<file path="config.mk">
export PLATFORM = asap7
export DESIGN_NAME = vram_port_arbiter
export DESIGN_NICKNAME = d
export VERILOG_FILES = /design/src/rtl/vram_port_arbiter.sv
export SDC_FILE = /design/constraint.sdc
export NUM_CORES = 1
export LEC_CHECK = 0
export ABC_AREA = 1
export ABC_CLOCK_PERIOD_IN_PS = 480
export BUFFER_PORTS_ARGS = -buffer_cell BUFx2_ASAP7_75t_R
export CAP_MARGIN = 40
export CORE_UTILIZATION = 65
export CORNER = BC
export DETAILED_ROUTE_END_ITERATION = 16
export MAX_ROUTING_LAYER = M5
export PLACE_DENSITY = 0.87
export SKIP_LAST_GASP = 1
export SLEW_MARGIN = 30
export SYNTH_ARGS = -nofsm -noshare
export SYNTH_HDL_FRONTEND = slang
export SYNTH_SLANG_ARGS = --single-unit
</file>
<file path="constraint.sdc">
# times in ps, capacitances in fF
create_clock -name clk -period 480 [get_ports clk]
set_input_delay 96 -clock clk [delete_from_list [all_inputs] [get_ports clk]]
set_output_delay 96 -clock clk [all_outputs]
set_load 0.5 [all_outputs]
</file>
<file path="src/rtl/vram_port_arbiter.sv">
// rtl/vram_port_arbiter.sv - VRAM port-A arbiter between a queued CPU write path and a block-fill engine
module vram_port_arbiter #(
    parameter int AW    = 10,
    parameter int DW    = 8,
    parameter int DEPTH = 4
) (
    input  logic          clk,
    input  logic          rst_n,
    input  logic          cpu_we,
    input  logic [AW-1:0] cpu_addr,
    input  logic [DW-1:0] cpu_data,
    output logic          cpu_stall,
    input  logic          fill_start,
    input  logic [AW-1:0] fill_base,
    input  logic [AW:0]   fill_len,
    input  logic [DW-1:0] fill_value,
    output logic          fill_busy,
    output logic          fill_done,
    output logic          v_cea,
    output logic [AW-1:0] v_ada,
    output logic [DW-1:0] v_din
);

    localparam int PW = (DEPTH > 1) ? $clog2(DEPTH) : 1;
    localparam logic [PW:0] CNT_ONE    = (PW+1)'(1);
    localparam logic [PW:0] FULL_COUNT = (PW+1)'(DEPTH);

    localparam logic [0:0] ST_IDLE = 1'b0;
    localparam logic [0:0] ST_FILL = 1'b1;

    // CPU write FIFO: entries are {addr, data}
    logic [AW+DW-1:0] fifo_mem [DEPTH];
    logic [PW-1:0]    wr_ptr;
    logic [PW-1:0]    rd_ptr;
    logic [PW:0]      fifo_count;
    logic [PW:0]      fifo_count_next;
    logic             fifo_full;
    logic             push;
    logic             pop;
    logic [AW+DW-1:0] fifo_head;

    logic [0:0]    state;
    logic [AW-1:0] base_q;
    logic [AW:0]   len_q;
    logic [DW-1:0] value_q;
    logic [AW:0]   fill_cnt;
    logic [AW-1:0] fill_addr;
    logic          fill_last;
    logic          last_grant_fill;

    logic fifo_pending;
    logic fill_pending;
    logic grant_cpu;
    logic grant_fill;

    assign cpu_stall    = fifo_full;
    assign fill_busy    = (state == ST_FILL);
    assign push         = cpu_we && !fifo_full;
    assign pop          = grant_cpu;
    assign fifo_head    = fifo_mem[rd_ptr];
    assign fifo_pending = (fifo_count != '0);
    assign fill_pending = (state == ST_FILL);
    assign fill_addr    = base_q + fill_cnt[AW-1:0];
    assign fill_last    = ((fill_cnt + (AW+1)'(1)) == len_q);

    // Round-robin only matters under contention; otherwise the sole requester wins.
    always_comb begin
        grant_cpu  = 1'b0;
        grant_fill = 1'b0;
        if (fifo_pending && fill_pending) begin
            grant_cpu  = last_grant_fill;
            grant_fill = !last_grant_fill;
        end else begin
            grant_cpu  = fifo_pending;
            grant_fill = fill_pending;
        end
    end

    always_comb begin
        fifo_count_next = fifo_count;
        case ({push, pop})
            2'b10:   fifo_count_next = fifo_count + CNT_ONE;
            2'b01:   fifo_count_next = fifo_count - CNT_ONE;
            default: fifo_count_next = fifo_count;
        endcase
    end

    always_ff @(posedge clk) begin
        if (push) begin
            fifo_mem[wr_ptr] <= {cpu_addr, cpu_data};
        end
    end

    always_ff @(posedge clk or negedge rst_n) begin
        if (!rst_n) begin
            wr_ptr     <= '0;
            rd_ptr     <= '0;
            fifo_count <= '0;
            fifo_full  <= 1'b0;
        end else begin
            if (push) begin
                wr_ptr <= wr_ptr + PW'(1);
            end
            if (pop) begin
                rd_ptr <= rd_ptr + PW'(1);
            end
            fifo_count <= fifo_count_next;
            fifo_full  <= (fifo_count_next == FULL_COUNT);
        end
    end

    always_ff @(posedge clk or negedge rst_n) begin
        if (!rst_n) begin
            state           <= ST_IDLE;
            base_q          <= '0;
            len_q           <= '0;
            value_q         <= '0;
            fill_cnt        <= '0;
            fill_done       <= 1'b0;
            last_grant_fill <= 1'b1;
            v_cea           <= 1'b0;
            v_ada           <= '0;
            v_din           <= '0;
        end else begin
            fill_done <= 1'b0;
            v_cea     <= grant_cpu | grant_fill;
            if (grant_cpu) begin
                v_ada           <= fifo_head[AW+DW-1:DW];
                v_din           <= fifo_head[DW-1:0];
                last_grant_fill <= 1'b0;
            end else if (grant_fill) begin
                v_ada           <= fill_addr;
                v_din           <= value_q;
                last_grant_fill <= 1'b1;
            end

            case (state)
                ST_IDLE: begin
                    if (fill_start) begin
                        if (fill_len == '0) begin
                            fill_done <= 1'b1;
                        end else begin
                            base_q   <= fill_base;
                            len_q    <= fill_len;
                            value_q  <= fill_value;
                            fill_cnt <= '0;
                            state    <= ST_FILL;
                        end
                    end
                end
                ST_FILL: begin
                    // fill_done rises together with the final write on the port.
                    if (grant_fill) begin
                        fill_cnt <= fill_cnt + (AW+1)'(1);
                        if (fill_last) begin
                            state     <= ST_IDLE;
                            fill_done <= 1'b1;
                        end
                    end
                end
                default: state <= ST_IDLE;
            endcase
        end
    end

endmodule
</file>
==> impl_metrics.ini, run 1 <==
[sta]
slew_headroom = 0.4466
finalMaxSlewViolations = 0
rsz0062_at_grt = false
finalCriticalPeriod_ps = 318.5
fmax_ghz = 3.140
hold_viol = 0
fin_crit_sh = 0.6636
final-setup-viol-count = 0
worstMarginPinSlew_ps = 177.1
holdWs_ps = 40.00
final.setup.tns_ps = 0
fin_skew_ps = 4.686

[synthesis]
ys.flop_type = DFFHQNx1
ys_warn_count = 1
syn-mean-instance-area_sq_um = 0.1326
synthTopCellsByArea = DFFASRHQNx1 (24%), DFFHQNx1 (19%), AO21x1 (8.9%)
synthArstFlopShare = 0.4930
synth_seq_area_share = 0.4350
synth_top_area_frac = 0.2429
synthCells = 824
syn_area_sq_um = 109.3
ys_types = 35
ys_seq_elements = 142
synth_largest_area_cell = DFFASRHQNx1

[clocking]
cts-buffers-inserted = 17
holdBufCountCts = 0
ctsHtreeMaxLevel = 4
cts.sinks = 142
clk_pin_slew_ps = 14
cts-resized-gates = 0
clk_latency_ps = 64
tritoncts = built
cts_buffer_depth = 2
post_cts.repair.setup_buffers = 0
cts-root-buf = BUFx4

[setup_path]
reg2reg_slack_ps = 161
worstSetupEndpointType = flip-flop
worstSetupStartpointType = flip-flop
critPathMaxFanout = 18
worstReg2RegStart = fill_busy
critPathKind = flip-flop to flip-flop
timing.rr.end = cpu_stall
r2r_cells = 10
cp.required_ps = 527
crit_arrival_ps = 366

[place]
place_area_sq_um = 118.2
place.port_buffers = 72
hpwl_um = 1430
place.gp.congestion = 0.6231

[pwr]
p_sw_uw = 907.9
peakVddDrop_uv = 5729
p_leak_nw = 68.09
comb_power_share = 0.463
netSwitchingFraction = 0.3733
p_seq_frac = 0.341
p_per_area_mw_per_mm2 = 19480
intPower_mw = 1.524
pwr-share-clk = 0.196

[die]
core-area_sq_um = 163.8
die_area_sq_um = 224.0
die_w_um = 14.97
die_h_um = 14.97
top_level_ports = 73
row_count = 47
start_util = 0.6671

[routing]
routed_wl_um = 1968
wl_m3_um = 1059
post-route-drc-count = 0
routedLengthm2_um = 687
drt_iter0_markers = 176
wl_per_cell_um = 1.858
via_per_inst = 6.855
ant_nets = 0
wl_m4_um = 162
vias = 7259
drt_pass1_iterations = 4

[global_routing]
grt_usage = 0.1442
overflow = 0
grt_max_degree = 49
grt_pass1_vias = 6766
grt_pass1_wl_um = 3249

[hold_path]
hold_start = v_ada[5]
hold_depth = 1
hp-class = flip-flop to flip-flop
hold_end = v_ada[5]

[final_layout]
final_cell_mix = INVx1 (116), AO21x1 (111), NAND2x1 (85), NOR2x1 (85)
nNetsFinal = 1005
syn_to_final_growth_pct = 14.26
insertedDiodeCount = 0
finalInstanceArea_sq_um = 124.8
drive_above_1_share = 0.2570
final_common_cell = INVx1

[job]
max_cap_violations = 0

[status]
status = finished, final reports clean
[registers in the layout, summed over array words and instances (netlist names)]
| signal | cells |
|---|---|
| wr_ptr | 2 |
| cpu_stall | 1 |
| last_grant_fill | 1 |
| fill_done | 1 |
| fifo_mem | 72 |
| fill_cnt | 11 |
| fill_busy | 1 |
| v_ada | 10 |
| fifo_count | 3 |
| base_q | 10 |
| v_din | 8 |
| len_q | 11 |
| v_cea | 1 |
| rd_ptr | 2 |
| value_q | 8 |
[area by class of cell]
cell class / count / area [sq um]
Clock buffer: 18 / 3.805
Tie cell: 70 / 3.062
Inverter: 119 / 5.249
Clock inverter: 14 / 2.843
Sequential cell: 142 / 47.53
Multi-Input combinational cell: 521 / 53.23
Timing Repair Buffer: 81 / 6.386
Tap cell: 94 / 2.741
Fill cell: 811 / 38.93
[power by group through the flow]
stage,Sequential (mW),Clock [mW],Combinational (mW)
after floorplan,0.809,0,1.02
after global placement,0.838,0,1.10
after detailed placement,0.841,0,1.12
after CTS,0.829,0.477,1.13
after global routing,0.837,0.490,1.18
final,0.829,0.477,1.13
[synth_stat cells, types with 2 or more instances]
cell,instances
NAND2x2,3
AND3x1,15
BUFx3,5
INVx2,3
NAND3x1,8
OR4x1,2
AO21x1,111
INVx1,116
NOR2x1,85
NAND2x1,87
XOR2x2,19
AOI22x1,2
AO22x1,3
OA211x2,2
NOR3x1,5
AND2x2,15
OAI21x1,30
BUFx2,34
AOI21x1,23
FAx1,2
OR2x2,6
OAI22x1,5
DFFASRHQNx1,70
OA21x2,71
MAJx2,3
DFFHQNx1,72
NOR2x2,4
XNOR2x2,6
AO221x1,11
[metal layers]
layer	track usage	vias up	share of wire
M3	0.2427	399	0.54
M6	-	0	0
M7	-	-	0
M5	0.02854	0	0.030
M2	0.2387	3955	0.35
M4	0.02691	72	0.082
M1	-	2833	-
[kinds of logic after synthesis]
kind of cell,count (synthesis),share of synthesized area
AOI/OAI and AO/OA,259,0.2429
and+or+nand+nor,231,0.1976
buffers and inverters,160,0.07846
DFF,142,0.4350
xor gates and xnor gates,26,0.03830
adders and majority gates,5,0.007339
other,1,0.0004003
[how the worst max path moves through the flow]
stage | startpoint | depth (start not counted) | end | slack, ps
floorplan | fill_len[2] | 8 | base_q[9] | 223
global placement | fill_busy | 10 | cpu_stall | 173
detailed placement | fill_busy | 10 | cpu_stall | 168
CTS | fill_busy | 10 | cpu_stall | 163
global route | fill_busy | 10 | cpu_stall | 148
finish | fill_busy | 10 | cpu_stall | 161
[stage by stage]
stage	utilization	setup slack, ps	std cells	power, mW
after detailed placement	0.7217	168.3	1027	1.959
after CTS	0.7623	163.4	1059	2.434
after global routing	0.7623	147.7	1059	2.507
after global placement	0.7178	173.0	1025	1.943
final	0.7623	161.5	1059	2.432
after floorplan	-	222.7	893	1.832
[worst max-delay path, stage by stage, from the launching register on]
cell         delay (ps)
DFFASRHQNx1          65
INVx2                17
AO21x1               53
INVx2                48
NAND2x1              22
INVx1                12
FAx1                 23
AOI21x1              10
AO21x1               19
XOR2x2               22
NOR3x1                8
No activity file was read; power rests on OpenSTA's default activity.
==> run 2, diff against run 1 <==
--- a/config.mk
+++ b/config.mk
@@ -5,15 +5,15 @@
 export SDC_FILE = /design/constraint.sdc
 export NUM_CORES = 1
 export LEC_CHECK = 0
-export ABC_AREA = 1
-export ABC_CLOCK_PERIOD_IN_PS = 480
+export ABC_AREA = 0
+export ABC_CLOCK_PERIOD_IN_PS = 290
 export BUFFER_PORTS_ARGS = -buffer_cell BUFx2_ASAP7_75t_R
 export CAP_MARGIN = 40
-export CORE_UTILIZATION = 65
+export CORE_UTILIZATION = 54
 export CORNER = BC
 export DETAILED_ROUTE_END_ITERATION = 16
 export MAX_ROUTING_LAYER = M5
-export PLACE_DENSITY = 0.87
+export PLACE_DENSITY = 0.78
 export SKIP_LAST_GASP = 1
 export SLEW_MARGIN = 30
 export SYNTH_ARGS = -nofsm -noshare
==> constraint.sdc (replaced) <==
# times in ps, capacitances in fF
create_clock -name clk -period 290 [get_ports clk]
set_input_delay 58 -clock clk [delete_from_list [all_inputs] [get_ports clk]]
set_output_delay 58 -clock clk [all_outputs]
set_load 0.5 [all_outputs]
==> run 2 against run 1 <==
Register-to-register slack lost 130 ps. Non-clock buffer count is 14 higher. First-iteration DRC count is 3.4% lower. Area after synthesis fell by 5.4%. Clock power increased by 94%. Final cell count decreased by 5.9%. Total power grew 69%. Synthesized cell count is 9.0% lower. Clock skew grew 1.1 ps. Maximum frequency increased by 25%. Critical path type unchanged. Critical endpoint is now fill_done. Largest power group unchanged. Highest routed layer unchanged.
==> impl_metrics.ini, run 2 <==
[final_layout]
nNetsFinal = 937
largestRegisters = fifo_mem x72, fill_cnt x11, len_q x11
instances_no_fill = 996
utilization = 0.6440
final_cell_mix = AO21x1 (145), NOR2x1 (99), INVx1 (74), BUFx2 (73), DFFHQNx1 (72)
largest_reg_flops = 72
final_common_cell = AO21x1
syn_to_final_growth_pct = 15.81
insertedDiodeCount = 0
drive_above_1_share = 0.2801
top_register = fifo_mem
finalInstanceArea_sq_um = 119.7

[clocking]
post_cts.repair.setup_buffers = 0
cts_buffer_depth = 2
holdBufCountCts = 0
cts.sinks = 142
clk_pin_slew_ps = 13
tritoncts = built
cts-buffers-inserted = 17
cts-resized-gates = 0
clk_latency_ps = 64
cts-root-buf = BUFx4
ctsHtreeMaxLevel = 4

[synthesis]
synthTopCellsByArea = DFFASRHQNx1 (26%), DFFHQNx1 (20%), AO21x1 (12%)
synthArstFlopShare = 0.4930
syn-mean-instance-area_sq_um = 0.1378
synth_largest_area_cell = DFFASRHQNx1
synth_top_area_frac = 0.2567
ys.flop_type = DFFHQNx1
yosysMostFrequentCell = AO21x1
ys_warn_count = 1
syn_area_sq_um = 103.4
synth_seq_area_share = 0.4598
synth_common_cells = AO21x1 (145), NOR2x1 (99), INVx1 (74), DFFHQNx1 (72), DFFASRHQNx1 (70)
synthCells = 750
ys_seq_elements = 142
ys_types = 36

[hold_path]
hp-class = input pin to flip-flop
hold_depth = 2
hold_start = fill_base[9]

[setup_path]
worstSetupEndpointType = flip-flop
crit_arrival_ps = 304
worstSetupStartpointType = flip-flop
cp.required_ps = 339
critPathMaxFanout = 7
worstSetupStartpoint = fill_cnt[1]
r2r_cells = 7
worstReg2RegStart = fill_cnt[1]
critPathKind = flip-flop to flip-flop

[die]
start_util = 0.5561
core-area_sq_um = 185.9
row_count = 50
top_level_ports = 73
die_area_sq_um = 250.7
die_w_um = 15.84
die_h_um = 15.84

[place]
place.port_buffers = 72
place.gp.congestion = 0.6300
dp_slack_ps = 38.47
place_area_sq_um = 113.1
hpwl_um = 1328
dp.cells = 965

[sta]
fin_crit_sh = 0.8788
rsz0062_at_grt = false
final.setup.tns_ps = 0
layout_setup_ws_ps = 35.14
fin_skew_ps = 5.808
fmax_ghz = 3.924
hold_viol = 0
holdWs_ps = 6.254
worstMarginPinSlew_ps = 125.9
slew_headroom = 0.6065
finalCriticalPeriod_ps = 254.9
final-setup-viol-count = 0
finalMaxSlewViolations = 0

[global_routing]
top_usage_layer = M2
grtUsagem4 = 0.02751
grt_usage = 0.1225
overflow = 0
grt_use_m3 = 0.1866
grt_pass1_vias = 6292
grt_pass1_wl_um = 3023
grt_use_m2 = 0.2203
grt_max_degree = 37

[pwr]
p_per_area_mw_per_mm2 = 34420
p_leak_nw = 68.69
peakVddDrop_uv = 9362
p_total_mw = 4.121

[routing]
ant_nets = 0
via_per_inst = 6.788
vias = 6761
routed_wl_um = 1853
drt_iter0_markers = 170
drt_pass1_iterations = 4
wl_per_cell_um = 1.860
post-route-drc-count = 0

[status]
status = finished, final reports clean

[job]
max_cap_violations = 0
## run 2: cell types whose count changed after synthesis, sizes merged, moves of 12 or more
cell,before,now
INV,119,75
AOI21,23,0
XNOR2,7,25
NAND2,90,30
OR3,1,13
OA21,71,12
AO21,111,145
OR2,6,18
OA211,2,28
## run 2: worst paths after layout
check,end,slack (ps)
min reg2reg,fill_busy,47
max reg2reg,fill_done,35
max,fill_done,35
max in group asynchronous,fill_cnt[5],202
min,base_q[9],6
min in group asynchronous,base_q[5],10
## run 2: kinds of logic (layout without fill, tap and decap cells)
logic type,count (synthesis),in the layout,synth area share
AOI/OAI and AO/OA,228,228,0.2200
xor gates and xnor gates,35,35,0.05444
adders and majority gates,9,9,0.01283
buffers and inverters,124,201,0.06798
DFF,142,142,0.4598
other,1,70,0.0004231
and+or+nand+nor,211,211,0.1845
## run 2: critical path, cell delays in order (launching register included)
cell and delay, ps:
DFFASRHQNx1 49, OR5x1 48, OR3x1 26, XOR2x2 27, XOR2x2 24, AND4x1 22
AND4x1 27, OR2x2 17
## run 2: final cells by class
class                           instances  area [sq um]
Fill cell                             988         66.18
Multi-Input combinational cell        483         48.77
Sequential cell                       142         47.53
Timing Repair Buffer                   95         7.552
Clock buffer                           25         5.978
Inverter                               75         3.295
Tie cell                               70         3.062
Tap cell                              100         2.916
Clock inverter                          6        0.6124
## run 2: metal layers
layer	vias to the layer above	wire length, um
M7	-	0
M6	0	0
M5	0	56
M4	70	157
M3	339	917
M2	3664	721
M1	2688	-
## run 2: power breakdown
part	leakage (nW)	internal, mW	total [mW]	switching, mW
logic	43.1	0.983	1.81	0.829
registers	19.3	1.17	1.38	0.213
clock network	6.34	0.606	0.925	0.319
==> run 3, diff against run 2 <==
--- a/config.mk
+++ b/config.mk
@@ -13,7 +13,7 @@
 export CORNER = BC
 export DETAILED_ROUTE_END_ITERATION = 16
 export MAX_ROUTING_LAYER = M5
-export PLACE_DENSITY = 0.78
+export PLACE_DENSITY = 0.77
 export SKIP_LAST_GASP = 1
 export SLEW_MARGIN = 30
 export SYNTH_ARGS = -nofsm -noshare
==> run 3 against run 2 <==
Sequential power barely moved. Register-to-register slack got worse by 12 ps. Cell area fell by 1.1%. Worst setup slack got worse by 12 ps. Flip-flop and latch count did not move. Clock-buffer cell count fell by 3. Clock power fell by 17%. Maximum frequency fell by 4.6%.
==> impl_metrics.ini, run 3 (synthesis gave the netlist of run 2 again) <==
[pwr]
pwr-share-clk = 0.193
p_total_mw = 3.956
netSwitchingFraction = 0.3446
p_seq_frac = 0.348
comb_power_share = 0.459
peakVddDrop_uv = 9129
intPower_mw = 2.593
p_per_area_mw_per_mm2 = 33410
p_leak_nw = 67.10
p_sw_mw = 1.364

[setup_path]
reg2reg_slack_ps = 23
cp_slowest_stage_delay_ps = 57
worstSetupEndpointType = flip-flop
critPathMaxFanout = 7
critPathKind = flip-flop to flip-flop
crit_arrival_ps = 314
slowest_stage = DFFASRHQNx1
cp.required_ps = 336
cp_cell_sequence = OR5x1 -> OR3x1 -> XOR2x2 -> XOR2x2 -> AND4x1 -> AND4x1 -> OR2x2
worstSetupStartpointType = flip-flop

[die]
die_h_um = 15.84
top_level_ports = 73
die_area_sq_um = 250.7
row_count = 50
start_util = 0.5561
die_w_um = 15.84
core-area_sq_um = 185.9

[job]
max_cap_violations = 0

[routing]
ant_nets = 0
via_per_inst = 6.954
vias = 6919
drt_iter0_markers = 205
routed_wl_um = 1956
post-route-drc-count = 0
drt_pass1_iterations = 4
wl_per_cell_um = 1.966

[status]
status = finished, final reports clean

[clocking]
holdBufCountCts = 0
cts-buffers-inserted = 17
cts-resized-gates = 0
clk_latency_ps = 63
cts_buffer_depth = 2
clk_pin_slew_ps = 12
cts-root-buf = BUFx4
tritoncts = built
cts.sinks = 142
post_cts.repair.setup_buffers = 0
ctsHtreeMaxLevel = 4

[final_layout]
largestRegisters = fifo_mem x72, fill_cnt x11, len_q x11
final_common_cell = AO21x1
syn_to_final_growth_pct = 14.57
nFillCells = 925
drive_above_1_share = 0.2793
insertedDiodeCount = 0
nNetsFinal = 935
finalInstanceArea_sq_um = 118.4
largest_reg_flops = 72
top_register = fifo_mem
instances_no_fill = 995
final_cell_mix = AO21x1 (145), NOR2x1 (99), INVx1 (74), BUFx2 (74), DFFHQNx1 (72)

[global_routing]
grt_max_degree = 61
overflow = 0
grt_pass1_vias = 6565
grt_usage = 0.1284
grt_pass1_wl_um = 3161

[sta]
hold_viol = 0
worstMarginPinSlew_ps = 104.1
fin_crit_sh = 0.9212
final-setup-viol-count = 0
slew_headroom = 0.6746
finalMaxSlewViolations = 0
rsz0062_at_grt = false
fmax_ghz = 3.743
fin_skew_ps = 4.661
final.setup.tns_ps = 0
finalCriticalPeriod_ps = 267.1

[hold_path]
hp-class = input pin to flip-flop

[place]
place.gp.congestion = 0.6661
place.port_buffers = 72
dp.cells = 963
place_area_sq_um = 112.9
hpwl_um = 1395
==> run 3: power groups by stage <==
stage	combinational, mW	clock, mW	sequential (mW)
2_1_floorplan	1.62	0	1.36
3_3_place_gp	1.78	0	1.39
3_5_place_dp	1.80	0	1.39
4_1_cts	1.82	0.771	1.38
5_1_grt	1.90	0.796	1.39
6_report	1.82	0.765	1.38
==> run 3: metrics by stage <==
stage	utilization	hold slack, ps	setup WS (ps)
final	0.6371	8.166	22.85
after global routing	0.6371	4.241	19.36
after CTS	0.6371	6.999	24.34
after detailed placement	0.6073	47.72	28.96
after global placement	0.6073	48.05	31.57
after floorplan	-	32.21	34.35
==> run 3: critical path: cells and delay by family (launching register included) <==
| family | cells | cell delay (ps) |
|---|---|---|
| xor+xnor | 2 | 52 |
| simple gates | 5 | 142 |
| flops | 1 | 57 |
==> run 3: area by class of cell <==
type	instances	area (sq um)	area share
flip-flops and latches	142	47.53	0.4013
well taps	100	2.916	0.02462
inverters	75	3.295	0.02782
clock buffers	22	4.418	0.03730
multi-input cells	483	48.77	0.4118
repair buffers	93	7.319	0.06180
tie cells	70	3.062	0.02585
clock inverters	10	1.123	0.009479
==> run 3: path summary, 6_finish.rpt <==
kind                         startpoint    endpoint  depth (start not counted)
max                         fill_cnt[1]   fill_done                          7
min                        fill_base[2]   base_q[2]                          2
max reg2reg                 fill_cnt[1]   fill_done                          7
min reg2reg                   fill_busy   fill_busy                          1
max in group asynchronous         rst_n  value_q[0]                          2
min in group asynchronous         rst_n   base_q[1]                          1
==> run 3: per-layer routing <==
layer | wire (um) | track usage
M2 | 725 | 0.2191
M5 | 66 | 0.02462
M4 | 163 | 0.02735
M3 | 1002 | 0.2084
M6 | 0 | -
M7 | 0 | -
